$ cat config.mk
export PLATFORM = asap7
export DESIGN_NAME = adc_agc_ctrl
export DESIGN_NICKNAME = d
export VERILOG_FILES = /design/src/rtl/adc_agc_ctrl.sv
export SDC_FILE = /design/constraint.sdc
export NUM_CORES = 1
export LEC_CHECK = 0
export BUFFER_PORTS_ARGS = -buffer_cell BUFx4_ASAP7_75t_R
export CORE_UTILIZATION = 35
export CORNER = TC
export CTS_BUF_LIST = BUFx4_ASAP7_75t_R BUFx8_ASAP7_75t_R
export DETAILED_ROUTE_END_ITERATION = 10
export PLACE_DENSITY = 0.65
export SETUP_SLACK_MARGIN = 20.0
export SLEW_MARGIN = 20
export SYNTH_ARGS = -nofsm -noshare
export SYNTH_HDL_FRONTEND = slang
export SYNTH_SLANG_ARGS = --single-unit
export TNS_END_PERCENT = 20
$ cat constraint.sdc
# times in ps, capacitances in fF
create_clock -name clk -period 757 [get_ports clk]
set_input_delay 37.85 -clock clk [delete_from_list [all_inputs] [get_ports clk]]
set_output_delay 37.85 -clock clk [all_outputs]
set_load 5 [all_outputs]
$ cat src/rtl/adc_agc_ctrl.sv
// ============================================================================
//  Module      : adc_agc_ctrl
//  Description : Peak-detecting automatic gain control for a 12-bit ADC front
//                end, with settle blanking and a manual gain override.
//  Revision    : 1.0  initial release
// ============================================================================
`default_nettype none

module adc_agc_ctrl #(
  parameter int unsigned WIN_LEN    = 1024,
  parameter int unsigned SETTLE_CYC = 64,
  parameter int unsigned HI_THR     = 1900,
  parameter int unsigned LO_THR     = 500,
  parameter logic [3:0]  GAIN_INIT  = 4'd8
) (
  input  logic        clk,
  input  logic        rst,
  input  logic        en,
  input  logic [11:0] sample,
  input  logic        sample_vld,
  input  logic        man_mode,
  input  logic [3:0]  man_gain,
  output logic [3:0]  gain,
  output logic        gain_upd,
  output logic        data_ok,
  output logic [11:0] peak,
  output logic        peak_vld
);

  typedef enum logic [1:0] {
    S_IDLE    = 2'd0,
    S_MEASURE = 2'd1,
    S_DECIDE  = 2'd2,
    S_SETTLE  = 2'd3
  } state_t;

  localparam logic [15:0] c_win_last    = 16'(WIN_LEN - 1);
  localparam logic [15:0] c_settle_last = 16'(SETTLE_CYC - 1);
  localparam logic [31:0] c_hi_thr      = 32'(HI_THR);
  localparam logic [31:0] c_lo_thr      = 32'(LO_THR);

  state_t      r_state;
  logic [15:0] r_cnt;
  logic [10:0] r_max;

  logic [10:0] w_neg;
  logic [10:0] w_mag;
  logic [10:0] w_max_nxt;
  logic [31:0] w_peak_ext;
  logic        w_gain_dn;
  logic        w_gain_up;

  // Negation of the low 11 bits is exact for every negative code except
  // -2048, whose magnitude does not fit and is clamped to 2047.
  always_comb begin
    w_neg = ~sample[10:0] + 11'd1;
    if (!sample[11])
      w_mag = sample[10:0];
    else if (sample[10:0] == 11'd0)
      w_mag = 11'h7FF;
    else
      w_mag = w_neg;
  end

  assign w_max_nxt  = (w_mag > r_max) ? w_mag : r_max;
  assign w_peak_ext = {20'd0, peak};
  assign w_gain_dn  = (w_peak_ext >= c_hi_thr) && (gain != 4'd0);
  assign w_gain_up  = (w_peak_ext <  c_hi_thr) && (w_peak_ext < c_lo_thr) && (gain != 4'd15);

  always_ff @(posedge clk or posedge rst) begin
    if (rst) begin
      r_state  <= S_IDLE;
      r_cnt    <= 16'd0;
      r_max    <= 11'd0;
      gain     <= GAIN_INIT;
      gain_upd <= 1'b0;
      data_ok  <= 1'b0;
      peak     <= 12'd0;
      peak_vld <= 1'b0;
    end else begin
      gain_upd <= 1'b0;
      peak_vld <= 1'b0;

      if (man_mode) begin
        // Manual override wins over enable; any partial window is dropped.
        r_state  <= S_IDLE;
        r_cnt    <= 16'd0;
        r_max    <= 11'd0;
        data_ok  <= 1'b0;
        gain     <= man_gain;
        gain_upd <= (man_gain != gain);
      end else if (!en) begin
        r_state <= S_IDLE;
        r_cnt   <= 16'd0;
        r_max   <= 11'd0;
        data_ok <= 1'b0;
      end else begin
        case (r_state)
          S_IDLE: begin
            r_state <= S_MEASURE;
            r_cnt   <= 16'd0;
            r_max   <= 11'd0;
          end

          S_MEASURE: begin
            if (sample_vld) begin
              if (r_cnt == c_win_last) begin
                peak     <= {1'b0, w_max_nxt};
                peak_vld <= 1'b1;
                r_state  <= S_DECIDE;
                r_cnt    <= 16'd0;
                r_max    <= 11'd0;
              end else begin
                r_cnt <= r_cnt + 16'd1;
                r_max <= w_max_nxt;
              end
            end
          end

          S_DECIDE: begin
            r_cnt <= 16'd0;
            r_max <= 11'd0;
            if (w_gain_dn || w_gain_up) begin
              gain     <= w_gain_dn ? (gain - 4'd1) : (gain + 4'd1);
              gain_upd <= 1'b1;
              data_ok  <= 1'b0;
              r_state  <= S_SETTLE;
            end else begin
              data_ok <= 1'b1;
              r_state <= S_MEASURE;
            end
          end

          S_SETTLE: begin
            // Blanking is timed in clock cycles; sample_vld plays no part.
            if (r_cnt == c_settle_last) begin
              r_state <= S_MEASURE;
              r_cnt   <= 16'd0;
              r_max   <= 11'd0;
            end else begin
              r_cnt <= r_cnt + 16'd1;
            end
          end

          default: begin
            r_state <= S_IDLE;
            r_cnt   <= 16'd0;
            r_max   <= 11'd0;
          end
        endcase
      end
    end
  end

endmodule

`default_nettype wire

$ cat asap7_excerpts/config.mk
# From asap7/config.mk (excerpt)
# The design's config.mk overrides what is set with ?=.
export DONT_USE_CELLS          = *x1p*_ASAP7* *xp*_ASAP7*
export DONT_USE_CELLS          += SDF* ICG*
export IO_PLACER_H             ?= M4
export IO_PLACER_V             ?= M5
export PLACE_DENSITY ?= 0.60
export MIN_ROUTING_LAYER       ?= M2
export MIN_CLK_ROUTING_LAYER   ?= M4
export MAX_ROUTING_LAYER       ?= M7
$ cat asap7_excerpts/tech.lef
# From asap7/lef/asap7_tech_1x_201209.lef (excerpt)
LAYER M2
  TYPE ROUTING ;
  DIRECTION HORIZONTAL ;
  WIDTH 0.018 ;
  PITCH 0.045 0.036 ;
END M2
LAYER M3
  TYPE ROUTING ;
  DIRECTION VERTICAL ;
  PITCH 0.036 ;
  WIDTH 0.018 ;
END M3
LAYER M4
  TYPE ROUTING ;
  DIRECTION HORIZONTAL ;
  PITCH 0.048 ;
  WIDTH 0.024 ;
END M4
LAYER M5
  TYPE ROUTING ;
  DIRECTION VERTICAL ;
  PITCH 0.048 ;
  WIDTH 0.024 ;
END M5
LAYER M6
  TYPE ROUTING ;
  DIRECTION HORIZONTAL ;
  PITCH 0.064 ;
  WIDTH 0.032 ;
END M6
LAYER M7
  TYPE ROUTING ;
  DIRECTION VERTICAL ;
  PITCH 0.064 ;
  WIDTH 0.032 ;
  TYPE ROUTING ;
  DIRECTION VERTICAL ;
END M7
# From asap7/lef/asap7sc7p5t_28_R_1x_220121a.lef (excerpt)
SITE asap7sc7p5t
  CLASS CORE ;
  SIZE 0.054 BY 0.270 ;
END asap7sc7p5t
$ cat asap7_excerpts/setRC.tcl
# From asap7/setRC.tcl (excerpt)
# kohm/um and fF/um, for estimates until the routed wires are extracted.
set_layer_rc -layer M2 -resistance 4.62311E-02 -capacitance 1.84542E-01
set_layer_rc -layer M3 -resistance 3.63251E-02 -capacitance 1.53955E-01
set_layer_rc -layer M4 -resistance 2.03083E-02 -capacitance 1.89434E-01
set_layer_rc -layer M5 -resistance 1.93005E-02 -capacitance 1.71593E-01
set_layer_rc -layer M6 -resistance 1.18619E-02 -capacitance 1.76146E-01
set_layer_rc -layer M7 -resistance 1.25311E-02 -capacitance 1.47030E-01
set_wire_rc -signal -resistance 3.23151E-02 -capacitance 1.73323E-01
set_wire_rc -clock -resistance 5.13971E-02 -capacitance 1.44549E-01
$ cat asap7_excerpts/cells.lib
/* An excerpt, not the whole library; the values are those that the flow read. It holds, for a
   selection of cell families, the type with the most total area after synthesis (run 1). Some cells
   of the worst setup path after synthesis (run 1) are included. Delay tables are given for some
   arcs of that path, cut to the rows and columns near its slews and loads. Where several tables fit
   an arc's edges, the slowest sets its delay; tables that set no delay on this path are left out.
   Units and nominal conditions, the same in each file, are given once. Everything else is left out.
   */
/* asap7/lib/NLDM/asap7sc7p5t_AO_RVT_TT_nldm_211120.lib.gz */
library (asap7sc7p5t_AO_RVT_TT_nldm_211120) {
  delay_model : table_lookup;
  capacitive_load_unit (1,ff);
  leakage_power_unit : "1pW";
  time_unit : "1ps";
  voltage_unit : "1V";
  input_threshold_pct_fall : 50;
  input_threshold_pct_rise : 50;
  nom_temperature : 25;
  nom_voltage : 0.7;
  output_threshold_pct_fall : 50;
  output_threshold_pct_rise : 50;
  slew_lower_threshold_pct_fall : 10;
  slew_lower_threshold_pct_rise : 10;
  slew_upper_threshold_pct_fall : 90;
  slew_upper_threshold_pct_rise : 90;
  operating_conditions (PVT_0P7V_25C) {
    process : 1;
    temperature : 25;
    voltage : 0.7;
  }
  lu_table_template (delay_template_7x7_x1) {
    variable_1 : input_net_transition;
    variable_2 : total_output_net_capacitance;
  }
  cell (AOI211x1_ASAP7_75t_R) {
    area : 0.17496;
    pin (Y) {
      direction : output;
      function : "(!A1 * !B * !C) + (!A2 * !B * !C)";
      timing () {
        related_pin : "B";
        timing_sense : negative_unate;
        timing_type : combinational;
        when : "(!A1 * A2 * !C)";
        cell_fall (delay_template_7x7_x1) {
          index_1 ("10, 20");
          index_2 ("2.88, 5.76");
          values ( \
            "17.1378, 26.5385", \
            "20.6216, 30.0194" \
          );
        }
      }
    }
    pin (A1) {
      direction : input;
      capacitance : 0.821352;
    }
    pin (A2) {
      direction : input;
      capacitance : 0.905058;
    }
    pin (B) {
      direction : input;
      capacitance : 0.880672;
    }
    pin (C) {
      direction : input;
      capacitance : 0.96419;
    }
  }
}
/* asap7/lib/NLDM/asap7sc7p5t_INVBUF_RVT_TT_nldm_220122.lib.gz */
library (asap7sc7p5t_INVBUF_RVT_TT_nldm_211120) {
  cell (INVx1_ASAP7_75t_R) {
    area : 0.04374;
    leakage_power () {
      value : 51.1588;
    }
    pin (Y) {
      direction : output;
      function : "!A";
    }
    pin (A) {
      direction : input;
      capacitance : 0.619928;
    }
  }
}
/* asap7/lib/NLDM/asap7sc7p5t_OA_RVT_TT_nldm_211120.lib.gz */
library (asap7sc7p5t_OA_RVT_TT_nldm_211120) {
  lu_table_template (delay_template_7x7_x1) {
    variable_1 : input_net_transition;
    variable_2 : total_output_net_capacitance;
  }
  cell (OA211x2_ASAP7_75t_R) {
    area : 0.11664;
    pin (Y) {
      direction : output;
      function : "(A1 * B * C) + (A2 * B * C)";
      timing () {
        related_pin : "C";
        timing_sense : positive_unate;
        timing_type : combinational;
        when : "(A1 * !A2 * B)";
        cell_rise (delay_template_7x7_x1) {
          index_1 ("20, 40");
          index_2 ("1.44, 2.88, 5.76");
          values ( \
            "30.1584, 34.3029, 41.2192", \
            "33.4002, 37.5604, 44.5144" \
          );
        }
      }
    }
    pin (A1) {
      direction : input;
      capacitance : 0.488092;
    }
    pin (A2) {
      direction : input;
      capacitance : 0.516908;
    }
    pin (B) {
      direction : input;
      capacitance : 0.393812;
    }
    pin (C) {
      direction : input;
      capacitance : 0.404454;
    }
  }
}
/* asap7/lib/NLDM/asap7sc7p5t_SEQ_RVT_TT_nldm_220123.lib */
library (asap7sc7p5t_SEQ_RVT_TT_nldm_220123) {
  cell (DFFASRHQNx1_ASAP7_75t_R) {
    area : 0.37908;
    leakage_power () {
      value : 288.555;
    }
    pin (QN) {
      direction : output;
      function : "IQN";
    }
    pin (CLK) {
      direction : input;
      capacitance : 0.462899;
    }
    pin (D) {
      direction : input;
      capacitance : 0.561679;
    }
    pin (RESETN) {
      direction : input;
      capacitance : 0.73979;
    }
    pin (SETN) {
      direction : input;
      capacitance : 1.07945;
    }
    ff (IQN,IQNN) {
      clear : "!SETN";
      clocked_on : "CLK";
      next_state : "!D";
      preset : "!RESETN";
    }
  }
}
/* asap7/lib/NLDM/asap7sc7p5t_SIMPLE_RVT_TT_nldm_211120.lib.gz */
library (asap7sc7p5t_SIMPLE_RVT_TT_nldm_211120) {
  lu_table_template (delay_template_7x7_x1) {
    variable_1 : input_net_transition;
    variable_2 : total_output_net_capacitance;
  }
  cell (AND4x1_ASAP7_75t_R) {
    area : 0.10206;
    pin (Y) {
      direction : output;
      function : "(A * B * C * D)";
      timing () {
        related_pin : "B";
        timing_sense : positive_unate;
        timing_type : combinational;
        cell_rise (delay_template_7x7_x1) {
          index_1 ("10, 20");
          index_2 ("1.44, 2.88");
          values ( \
            "33.2194, 40.2012", \
            "35.3909, 42.3627" \
          );
        }
      }
    }
    pin (A) {
      direction : input;
      capacitance : 0.59462;
    }
    pin (B) {
      direction : input;
      capacitance : 0.552521;
    }
    pin (C) {
      direction : input;
      capacitance : 0.549304;
    }
    pin (D) {
      direction : input;
      capacitance : 0.567779;
    }
  }
  cell (NAND3x1_ASAP7_75t_R) {
    area : 0.16038;
    leakage_power () {
      value : 116.986;
    }
    pin (Y) {
      direction : output;
      function : "(!A) + (!B) + (!C)";
    }
    pin (A) {
      direction : input;
      capacitance : 1.29358;
    }
    pin (B) {
      direction : input;
      capacitance : 1.26033;
    }
    pin (C) {
      direction : input;
      capacitance : 1.208;
    }
  }
  cell (OR3x1_ASAP7_75t_R) {
    area : 0.08748;
    leakage_power () {
      value : 98.7865;
    }
    pin (Y) {
      direction : output;
      function : "(A) + (B) + (C)";
    }
    pin (A) {
      direction : input;
      capacitance : 0.591509;
    }
    pin (B) {
      direction : input;
      capacitance : 0.553062;
    }
    pin (C) {
      direction : input;
      capacitance : 0.553348;
    }
  }
  cell (OR4x1_ASAP7_75t_R) {
    area : 0.10206;
    pin (Y) {
      direction : output;
      function : "(A) + (B) + (C) + (D)";
      timing () {
        related_pin : "D";
        timing_sense : positive_unate;
        timing_type : combinational;
        cell_fall (delay_template_7x7_x1) {
          index_1 ("10, 20, 40, 80");
          index_2 ("0.72, 1.44");
          values ( \
            "37.6846, 41.7428", \
            "39.549, 43.6281", \
            "42.9612, 47.0284", \
            "47.8582, 52.0525" \
          );
        }
      }
    }
    pin (A) {
      direction : input;
      capacitance : 0.596175;
    }
    pin (B) {
      direction : input;
      capacitance : 0.551855;
    }
    pin (C) {
      direction : input;
      capacitance : 0.547777;
    }
    pin (D) {
      direction : input;
      capacitance : 0.567232;
    }
  }
  cell (XNOR2x2_ASAP7_75t_R) {
    area : 0.16038;
    leakage_power () {
      value : 236.537;
    }
    pin (Y) {
      direction : output;
      function : "(A * B) + (!A * !B)";
    }
    pin (A) {
      direction : input;
      capacitance : 0.972655;
    }
    pin (B) {
      direction : input;
      capacitance : 0.940348;
    }
  }
}
The excerpt's cells in the synthesized netlist (run 1)
{ "synth_cells_by_type": {"columns": ["cell", "count", "total_area_um2"], "rows": [
  ["DFFASRHQNx1", 47, 17.817],
  ["INVx1", 50, 2.187],
  ["NAND3x1", 13, 2.085],
  ["OR3x1", 22, 1.925],
  ["XNOR2x2", 11, 1.764],
  ["OA211x2", 15, 1.750],
  ["AND4x1", 9, 0.919],
  ["OR4x1", 9, 0.919],
  ["AOI211x1", 3, 0.525],
  ["types not in the excerpt (33)", 170, 18.196],
  ["all cells", 349, 48.085]
]} }

Slew, load and delay along the worst setup path after synthesis (run 1)
No wires, ideal clock.
{ "synth_path_start": {"path_type": "input to register", "port_arrival_ps": 37.8} }
{ "synth_path_arcs": {"columns": ["cell", "arc", "edges", "in_slew_ps", "output_load_fF", "arc_delay_ps", "t_out_ps"], "rows": [
  ["BUFx3", "A->Y", "fall->fall", 0.0, 5.12, 20.1, 57.9],
  ["OR4x2", "C->Y", "fall->fall", 16.1, 4.63, 56.3, 114.2],
  ["OR4x1", "D->Y", "fall->fall", 28.7, 0.39, 39.2, 153.4],
  ["OA211x2", "B->Y", "fall->fall", 11.7, 3.10, 41.9, 195.3],
  ["XNOR2x1", "B->Y", "fall->rise", 21.2, 0.55, 13.5, 208.8],
  ["AND4x1", "B->Y", "rise->rise", 17.3, 1.65, 35.8, 244.6],
  ["AND5x1", "D->Y", "rise->rise", 22.9, 0.87, 43.5, 288.1],
  ["AOI211x1", "B->Y", "rise->fall", 18.0, 4.49, 25.2, 313.3],
  ["BUFx3", "A->Y", "fall->fall", 66.6, 11.50, 47.2, 360.5],
  ["NAND3x1", "C->Y", "fall->rise", 31.4, 0.40, 22.2, 382.7],
  ["OA211x2", "C->Y", "rise->rise", 20.9, 0.56, 27.8, 410.5]
]} }
{ "synth_path_end": {"arrival_ps": 410.5, "t_required_ps": 736.6, "path_slack_ps": 326.1} }

==> results of run 1 <==
-- sequential cells by signal (all words and copies together), names as in the netlist --
signal	flops
gain_upd	1
data_ok	1
r_cnt	16
r_max	11
gain	4
peak_vld	1
peak	11
r_state	2
-- worst min path at each step --
| stage | to | slack [ps] |
|---|---|---|
| floorplan | gain_upd$_DFF_PP0_ | 46 |
| global placement | r_max[6]$_DFFE_PP0P_ | 57 |
| detailed placement | r_max[6]$_DFFE_PP0P_ | 58 |
| CTS | gain[1]$_DFFE_PP0P_ | 8 |
| global route | gain[1]$_DFFE_PP0P_ | 5 |
| finish | gain[1]$_DFFE_PP0P_ | 9 |
-- cell type report --
type | instances | area (um^2) | share of cell area (%)
multi-input combinational | 235 | 26.7 | 47.6
sequential | 47 | 17.8 | 31.7
timing repair buffer | 40 | 4.05 | 7.21
tap | 86 | 2.51 | 4.46
inverter | 51 | 2.26 | 4.02
tie | 48 | 2.10 | 3.73
clock buffer | 6 | 0.685 | 1.22
clock inverter | 1 | 0.0583 | 0.104
-- Yosys cell counts, drive strengths merged (3+ instances only) --
| master | n | area share (%) |
|---|---|---|
| INV | 51 | 4.7 |
| AOI21 | 7 | 1.7 |
| AND5 | 3 | 0.73 |
| NOR2 | 6 | 1.2 |
| OAI22 | 11 | 3.3 |
| AND3 | 17 | 3.1 |
| AND4 | 9 | 1.9 |
| AND2 | 11 | 2.0 |
| NAND2 | 20 | 3.6 |
| OAI21 | 10 | 2.4 |
| OA31 | 3 | 1.4 |
| XOR2 | 6 | 2.0 |
| AOI211 | 3 | 1.1 |
| OR4 | 10 | 2.2 |
| AO21 | 16 | 2.9 |
| DFFASRHQN | 47 | 37 |
| AO22 | 4 | 1.1 |
| OR2 | 14 | 2.5 |
| BUF | 14 | 2.5 |
| OA21 | 9 | 1.9 |
| OR5 | 3 | 0.73 |
| AOI22 | 3 | 0.91 |
| OA211 | 15 | 3.6 |
| NAND3 | 14 | 4.9 |
| XNOR2 | 13 | 4.4 |
| OR3 | 22 | 4.0 |
-- where the power goes --
| part | total [mW] | switching, mW | leakage [nW] | internal, mW |
|---|---|---|---|---|
| registers | 0.0519 | 0.00382 | 6.95 | 0.0481 |
| clock network | 0.0384 | 0.0216 | 0.887 | 0.0168 |
| logic | 0.0450 | 0.0257 | 31.7 | 0.0192 |
-- layer usage --
layer | global-route usage (%) | up-vias | share of wire, %
M1 | - | 1321 | -
M2 | 12.7 | 1884 | 43
M3 | 10.4 | 134 | 48
M4 | 1.62 | 18 | 6.7
M5 | 1.74 | 0 | 2.4
M6 | 0 | 0 | 0
M7 | 0 | - | 0
-- critical path, cell delays in order (launching register included) --
cell         delay [ps]
DFFASRHQNx1          83
OR3x1                43
NOR2x1               22
NAND2x1              11
OR5x1                53
OR3x1                59
INVx1               109
OA211x2              55
-- cell families (layout without fill, tap and decap cells) --
family / after synthesis / after routing / share of synthesized area [%]
simple gates: 130 / 130 / 27.3
compound gates: 84 / 84 / 21.2
buf+inv: 65 / 98 / 7.16
flops: 47 / 47 / 37.1
xor+xnor: 19 / 19 / 6.40
fa+ha+maj: 2 / 2 / 0.697
other cells: 2 / 48 / 0.182
==> impl_metrics.ini, run 1 <==
[run_status]
status = finished, final reports clean

[power_and_ir_drop]
power-per-cell-area_nw_per_um2 = 2410
irDropWorstVdd_uv = 733
power_mw = 0.135
p_leak_nw = 39.5

[worst_setup_path]
critPathCapture = peak[0]$_DFFE_PP0P_
ff2ff_path_depth = 7
rrSetupSlack_ps = 298
crit_required_ps = 796
r2r_end = peak[0]$_DFFE_PP0P_
crit_start = r_cnt[0]$_DFFE_PP0P_
criticalPathCategory = flip-flop to flip-flop
worstPathArrival_ps = 498
cp_max_fo = 22
worstSetupEndpointType = flip-flop
rr_startpoint = r_cnt[0]$_DFFE_PP0P_
start_kind = flip-flop

[timing]
fmax_ghz = 2.18
finalCriticalPeriod_ps = 459
finalSetupViolCount = 0
tightest_slew_ps = 200
finalMaxSlewViolations = 0
hold_slack_ps = 9.40
finalClockSkew_ps = 3.59
hold_viol_final = 0
setup_ws_ps = 298
finalSetupTns_ps = 0
slew_headroom_pct = 37.5
rsz0062_at_grt = no
fin_crit_sh_pct = 60.6

[final_layout]
final_common_cell = INVx1
final_cells = 514
utilization_pct = 41.5
syn2layout_area_growth_pct = 16.9
num-fill-cells = 684
layout.nets = 450
design_area_um2 = 56.2
antenna_cells = 0
layout-drive-gt1-share_pct = 28.7
layout_common_cells = INVx1, DFFASRHQNx1, TIEHIx1, BUFx4, OR3x1

[min_path]
hp-start = man_gain[1]
holdPathStages = 2
hold_class = input pin to flip-flop

[floorplanning]
core_area_um2 = 135
die_width_um = 13.7
core.rowCount = 43
io_pins = 40
die_h_um = 13.7
die_area_um2 = 188
start_util_pct = 35.5

[drt]
wl_m3_um = 391
vias_per_cell = 6.53
dr_wl_m4_um = 55
drtAntennaViolNets = 0
m2_length_um = 349
wl_um = 817
vias = 3357
drt_iter0_drc = 76
drc = 0
wl_per_cell_um = 1.59
firstDrtPassIters = 4

[clock_network]
cts_buffers = 5
root_buffer = BUFx4
cts_tree = done
clk_latency_ps = 57
cts-htree-levels = 2
ctsHoldBuffers = 0
clockBufferDepth = 2
clk_pin_slew_ps = 25
cts_resized = 0
post-cts-setup-buffers = 0
clock_sinks = 47

[global_routing]
grt_pass1_wl_mm = 1.39
grt_max_degree = 48
first_global_vias = 3077
grt_use_total_pct = 5.40
gr-total-overflow = 0

[logic_synthesis]
synth-main-ff-cell = DFFASRHQNx1
ys_warn_count = 1
syn_inst = 349
async_reset_ff_share_pct = 100
yosysSeqAreaShare_pct = 37.1
synth_seq_cells = 47
ys_types = 42
syn_avg_cell_area_um2 = 0.138
synth_area_um2 = 48.1

[placement]
dp_cells = 507
hpwl_um = 650
place_ws_ps = 269
post_dp_cell_area_um2 = 55.5
routabilityCongestion = 0.538
portBuffers = 38

[run]
maxCapViolCount = 0
(Power assumes the default switching activity.)
==> inputs of run 2 (changes only) <==
--- a/config.mk
+++ b/config.mk
@@ -5,12 +5,13 @@
 export SDC_FILE = /design/constraint.sdc
 export NUM_CORES = 1
 export LEC_CHECK = 0
+export ABC_AREA = 1
 export BUFFER_PORTS_ARGS = -buffer_cell BUFx4_ASAP7_75t_R
 export CORE_UTILIZATION = 35
 export CORNER = TC
 export CTS_BUF_LIST = BUFx4_ASAP7_75t_R BUFx8_ASAP7_75t_R
 export DETAILED_ROUTE_END_ITERATION = 10
-export PLACE_DENSITY = 0.65
+export PLACE_DENSITY = 0.67
 export SETUP_SLACK_MARGIN = 20.0
 export SLEW_MARGIN = 20
 export SYNTH_ARGS = -nofsm -noshare
==> constraint.sdc (replaced) <==
# times in ps, capacitances in fF
create_clock -name clk -period 420 [get_ports clk]
set_input_delay 21 -clock clk [delete_from_list [all_inputs] [get_ports clk]]
set_output_delay 21 -clock clk [all_outputs]
set_load 5 [all_outputs]
==> run 2 against run 1 <==
Net effect:
- hold slack got worse by 2.9 ps
- sequential cell count stayed put
- via count rose by 17%
- critical endpoint is now peak[10]$_DFFE_PP0P_
- highest routed layer unchanged
==> impl_metrics.ini, run 2 <==
[global_routing]
use_m3_pct = 13.4
grtUsagem4_pct = 0.912
grtUsagem2_pct = 13.3
top_usage_layer = M3
gr-total-overflow = 0
grt_max_degree = 48
first_global_vias = 3793
grt_pass1_wl_mm = 1.71
grt_use_total_pct = 6.03

[final_layout]
antenna_cells = 0
final_common_cell = INVx1
layout.nets = 573
reg_top3 = r_cnt: 16 flops, peak: 11 flops, r_max: 11 flops
num-fill-cells = 784
design_area_um2 = 65.5
largest_register_ffs = 16
multi_input_area_um2 = 33.1
seqCellArea_um2 = 17.8
utilization_pct = 41.9
top_register = r_cnt
layout-drive-gt1-share_pct = 21.9
syn2layout_area_growth_pct = 17.6
layout_common_cells = INVx1, NAND2x1, NOR2x1, DFFASRHQNx1, TIEHIx1

[logic_synthesis]
synthAdderAreaFrac_pct = 0.366
yosysMostFrequentCell = INVx1
yosysSeqAreaShare_pct = 32.0
synth_top_area_cell = DFFASRHQNx1
synth-main-ff-cell = DFFASRHQNx1
synth_common_cells = INVx1, NAND2x1, DFFASRHQNx1, NOR2x1, OAI21x1
synth_area_um2 = 55.7
synth_seq_cells = 47
synth_compound_area_share_pct = 18.0
ys_warn_count = 1
syn_inst = 455
synth-simple-area-share_pct = 35.5
yosysTopAreaCellShare_pct = 32.0
synth_comb_area_leader = simple AND/OR/NAND/NOR gates
yosys.area_share.xor_xnor_pct = 5.47
syn_avg_cell_area_um2 = 0.122
synth_area_leaders = DFFASRHQNx1, NAND2x1, NOR2x1, OAI21x1, INVx1
async_reset_ff_share_pct = 100
ys_types = 36

[clock_network]
cts-htree-levels = 2
cts_tree = done
root_buffer = BUFx4
clockBufferDepth = 2
cts_buffers = 5
clk_pin_slew_ps = 29
clk_latency_ps = 59
clock_sinks = 47

[worst_setup_path]
slowest_delay_ps = 72
path_common_cell = AND3x1
crit_start = r_cnt[0]$_DFFE_PP0P_
crit_slowest_cell = DFFASRHQNx1
cp_max_fo = 9
r2r_end = peak[10]$_DFFE_PP0P_
crit_required_ps = 459
critPathTopFamily = simple AND/OR/NAND/NOR gates
rrSetupSlack_ps = 47
rr_startpoint = r_cnt[0]$_DFFE_PP0P_
start_kind = flip-flop
path_cells = INVx1, AND3x1, AND4x1, AND3x1, AND3x1, INVx1, OR4x1, BUFx3, AO21x1, OAI21x1
worstSetupEndpointType = flip-flop
criticalPathCategory = flip-flop to flip-flop
path_buf_inv = 3
ff2ff_path_depth = 10
worstPathArrival_ps = 413

[floorplanning]
core_area_um2 = 156
die_h_um = 14.6
core.rowCount = 46
die_width_um = 14.6
start_util_pct = 35.7
io_pins = 40
die_area_um2 = 214

[drt]
vias = 3928
wl_mm = 1.02
drc = 0
drt_iter0_drc = 78
firstDrtPassIters = 2
drtAntennaViolNets = 0
wl_per_cell_um = 1.58
vias_per_cell = 6.10

[power_and_ir_drop]
power-per-cell-area_nw_per_um2 = 4250
p_leak_nw = 48.8
power_mw = 0.279
irDropWorstVdd_uv = 1400

[placement]
portBuffers = 38
hpwl_um = 830
routabilityCongestion = 0.542
post_dp_cell_area_um2 = 64.5

[min_path]
hold_class = input pin to flip-flop
holdPathStages = 3
hold_path_end = gain[0]$_DFFE_PP0P_
hp-start = man_gain[0]

[timing]
finalSetupViolCount = 0
finalCriticalPeriod_ps = 373
fmax_ghz = 2.68
tightest_slew_ps = 209
slew_headroom_pct = 34.8
hold_slack_ps = 6.53
finalMaxSlewViolations = 0
finalClockSkew_ps = 5.04
hold_viol_final = 0
fin_crit_sh_pct = 88.9
finalSetupTns_ps = 0
rsz0062_at_grt = no

[run]
maxCapViolCount = 0

[run_status]
status = finished, final reports clean
==> run 2: cell types whose count changed after synthesis, moves of 9 or more <==
cell     previous run  this run
XOR2x2              6        17
OR3x1              22         2
INVx1              50        84
AOI21x1             7        26
NOR2x1              5        47
OA211x2            15         3
XNOR2x2            11         2
OR2x2              14         3
AND2x2             11        21
OAI22x1            11         1
NAND2x1            20        74
OAI21x1            10        35
==> run 2: layer usage <==
metal,routed length [um],share of wire (%)
M2,397,39
M3,540,53
M4,50,4.9
M5,29,2.8
M6,0,0
M7,0,0
==> run 2: kinds of logic (layout without fill, tap and decap cells) <==
family / after synthesis / after routing
other: 2 / 48
DFF: 47 / 47
buffers and inverters: 95 / 146
and+or+nand+nor: 202 / 202
adders and majority gates: 1 / 1
xor gates and xnor gates: 19 / 19
AOI/OAI and AO/OA: 89 / 89
==> run 2: worst max-delay path by stage <==
stage                     cells past startpoint  slack [ps]                      to
final                                        10          47    peak[10]$_DFFE_PP0P_
after global routing                         10          32     peak[5]$_DFFE_PP0P_
after CTS                                    10          46    peak[10]$_DFFE_PP0P_
after detailed placement                     15          13     peak[0]$_DFFE_PP0P_
after global placement                       15          19    r_max[8]$_DFFE_PP0P_
after floorplan                              11          42  r_state[0]$_DFFE_PP0P_
==> run 2: power breakdown <==
part | total (mW) | leakage [nW] | switching, mW | internal [mW]
Sequential | 0.0942 | 7.56 | 0.00384 | 0.0903
Clock | 0.0754 | 0.972 | 0.0464 | 0.0290
Combinational | 0.109 | 40.2 | 0.0670 | 0.0421
Total | 0.279 | 48.8 | 0.117 | 0.161
==> run 2: repair_timing <==
| item | CTS | global route |
|---|---|---|
| hold buffers | 3 | 0 |
| resized for setup | 0 | 0 |
| hold endpoints to repair | 3 | 0 |
| setup buffers | 0 | 0 |
==> run 2: final cells by class <==
class,instances,share of cell area (%)
Multi-Input combinational cell,311,50.5
Sequential cell,47,27.2
Timing Repair Buffer,50,7.63
Inverter,88,6.14
Tap cell,92,4.09
Tie cell,48,3.20
Clock buffer,6,0.934
Clock inverter,2,0.311
==> run 2: stage by stage <==
step | cells | setup slack [ps]
floorplan | 501 | 42.3
global placement | 633 | 18.8
detailed placement | 633 | 13.0
CTS | 644 | 45.7
global route | 644 | 31.5
finish | 644 | 46.6
==> run 2: worst min-delay path: cells and delay by family <==
family	cells	cell delay (ps)
buf+inv	1	23
compound gates	2	38
==> inputs of run 3 (changes only) <==
--- a/config.mk
+++ b/config.mk
@@ -5,11 +5,11 @@
 export SDC_FILE = /design/constraint.sdc
 export NUM_CORES = 1
 export LEC_CHECK = 0
-export ABC_AREA = 1
 export BUFFER_PORTS_ARGS = -buffer_cell BUFx4_ASAP7_75t_R
 export CORE_UTILIZATION = 35
 export CORNER = TC
 export CTS_BUF_LIST = BUFx4_ASAP7_75t_R BUFx8_ASAP7_75t_R
+export CTS_CLUSTER_DIAMETER = 30
 export DETAILED_ROUTE_END_ITERATION = 10
 export PLACE_DENSITY = 0.67
 export SETUP_SLACK_MARGIN = 20.0
==> run 3 against run 2 <==
Net effect:
- sequential power shrank 1%
- first-iteration DRC count shrank 18%
- total power shrank 6.8%
- combinational power shrank 18%
- via count shrank 10%
- critical path depth shrank 1
- wire length shrank 16%
- register-to-register slack lost 6 ps
- sequential share of layout area grew 2.8 points
==> impl_metrics.ini, run 3 (synthesized netlist as in run 1, its figures left out) <==
[final_layout]
layout_common_cells = INVx1, DFFASRHQNx1, TIEHIx1, BUFx4, BUFx3
top_register = r_cnt
syn2layout_area_growth_pct = 23.5
layout.nets = 484
layout-drive-gt1-share_pct = 34.3
utilization_pct = 43.8
final_common_cell = INVx1
reg_top3 = r_cnt: 16 flops, peak: 11 flops, r_max: 11 flops
antenna_cells = 0
largest_register_ffs = 16

[timing]
finalMaxSlewViolations = 0
rsz0062_at_grt = no
slew_headroom_pct = 56.9
tightest_slew_ps = 138
fin_crit_sh_pct = 90.4
fmax_ghz = 2.63
hold_viol_final = 0
finalClockSkew_ps = 3.64
finalCriticalPeriod_ps = 380
finalSetupViolCount = 0

[global_routing]
grt_use_total_pct = 5.75
first_global_vias = 3323
grt_pass1_wl_mm = 1.48
gr-total-overflow = 0
grt_max_degree = 25

[run]
maxCapViolCount = 0

[floorplanning]
io_pins = 40
core_area_um2 = 135
core.rowCount = 43
start_util_pct = 35.5
die_width_um = 13.7
die_h_um = 13.7
die_area_um2 = 188

[clock_network]
cts-htree-levels = 2
clk_pin_slew_ps = 27
clock_sinks = 47
cts_buffers = 5
root_buffer = BUFx4
clockBufferDepth = 2
clk_latency_ps = 58
cts_tree = done
post-cts-setup-buffers = 0

[placement]
hpwl_um = 706
routabilityCongestion = 0.550
portBuffers = 38

[drt]
drc = 0
vias_per_cell = 6.41
drt_iter0_drc = 64
wl_per_cell_um = 1.56
wl_m3_um = 418
m2_length_um = 359
drtAntennaViolNets = 0
vias = 3518
firstDrtPassIters = 4
wl_um = 859
dr_wl_m4_um = 63

[power_and_ir_drop]
power-per-cell-area_nw_per_um2 = 4370
power_mw = 0.260
p_leak_nw = 44.5
irDropWorstVdd_uv = 1660

[worst_setup_path]
cp_max_fo = 5
start_kind = flip-flop
criticalPathCategory = flip-flop to flip-flop
crit_required_ps = 462
worstPathArrival_ps = 421
worstSetupEndpointType = flip-flop

[run_status]
status = finished, final reports clean

[min_path]
hold_class = input pin to flip-flop
run 3: cell types whose count changed in the layout (fill, tap and decap cells not counted), moves of 19 or more:
cell,before,now
AOI21x1,26,7
OR3x1,2,22
INVx1,83,49
BUFx3,7,32
NAND2x1,74,20
NOR2x1,47,5
OAI21x1,35,10
run 3: worst paths after layout:
kind / cells past startpoint / slack [ps] / from / endpoint
setup / recovery: 9 / 40 / r_state[0]$_DFFE_PP0P_ / r_cnt[14]$_DFFE_PP0P_
hold / removal: 3 / 5 / man_gain[0] / gain[0]$_DFFE_PP0P_
setup reg to reg: 9 / 40 / r_state[0]$_DFFE_PP0P_ / r_cnt[14]$_DFFE_PP0P_
hold reg to reg: 1 / 57 / r_max[6]$_DFFE_PP0P_ / r_max[6]$_DFFE_PP0P_
max in group asynchronous: 4 / 321 / rst / peak[2]$_DFFE_PP0P_
min in group asynchronous: 3 / 6 / rst / r_cnt[13]$_DFFE_PP0P_
run 3: area by class of cell:
cell class | instances | area, um^2
clock buffers | 7 | 0.787
clock inverters | 1 | 0.102
fillers | 676 | 76.0
inverters | 51 | 2.26
multi-input cells | 235 | 26.8
flip-flops and latches | 47 | 17.8
well taps | 86 | 2.51
tie cells | 48 | 2.10
repair buffers | 74 | 7.04
run 3: per-stage QoR:
step | setup WS (ps) | setup TNS (ps) | hold WS [ps] | instances | instance area (um^2)
floorplan | 16.6 | 0 | 28.9 | 395 | 50.3
global placement | -4.45 | -29.8 | 55.8 | 538 | 58.3
detailed placement | -8.60 | -98.1 | 55.8 | 538 | 58.3
CTS | 40.8 | 0 | 3.77 | 549 | 59.4
global route | 25.4 | 0 | 1.67 | 549 | 59.4
finish | 40.4 | 0 | 5.02 | 549 | 59.4
run 3: metal layers:
layer	up-vias	share of wire (%)	GRT usage (%)
M1	1391	-	-
M2	1947	42	13.9
M3	165	49	11.2
M4	15	7.3	1.31
M5	0	2.1	1.61
M6	0	0	0
M7	-	0	0
run 3: timing repair:
item	CTS	global route
endpoints found under the setup margin	0	0
endpoints found under the hold margin	25	0
hold buffers	3	0
gates resized for setup	0	0
run 3: power breakdown:
part | leakage [nW] | internal [mW] | switching [mW] | total (mW)
Combinational | 36.4 | 0.0409 | 0.0486 | 0.0895
Clock | 1.08 | 0.0353 | 0.0418 | 0.0770
Sequential | 6.95 | 0.0866 | 0.00652 | 0.0931
run 3: worst max-delay path, cell delays in order (launching register included):
cell,delay (ps)
DFFASRHQNx1,73
INVx1,17
AND4x1,29
NAND2x1,29
NAND2x1,16
OR5x1,61
OR3x1,38
OR3x1,42
XOR2x2,39
AND2x2,19
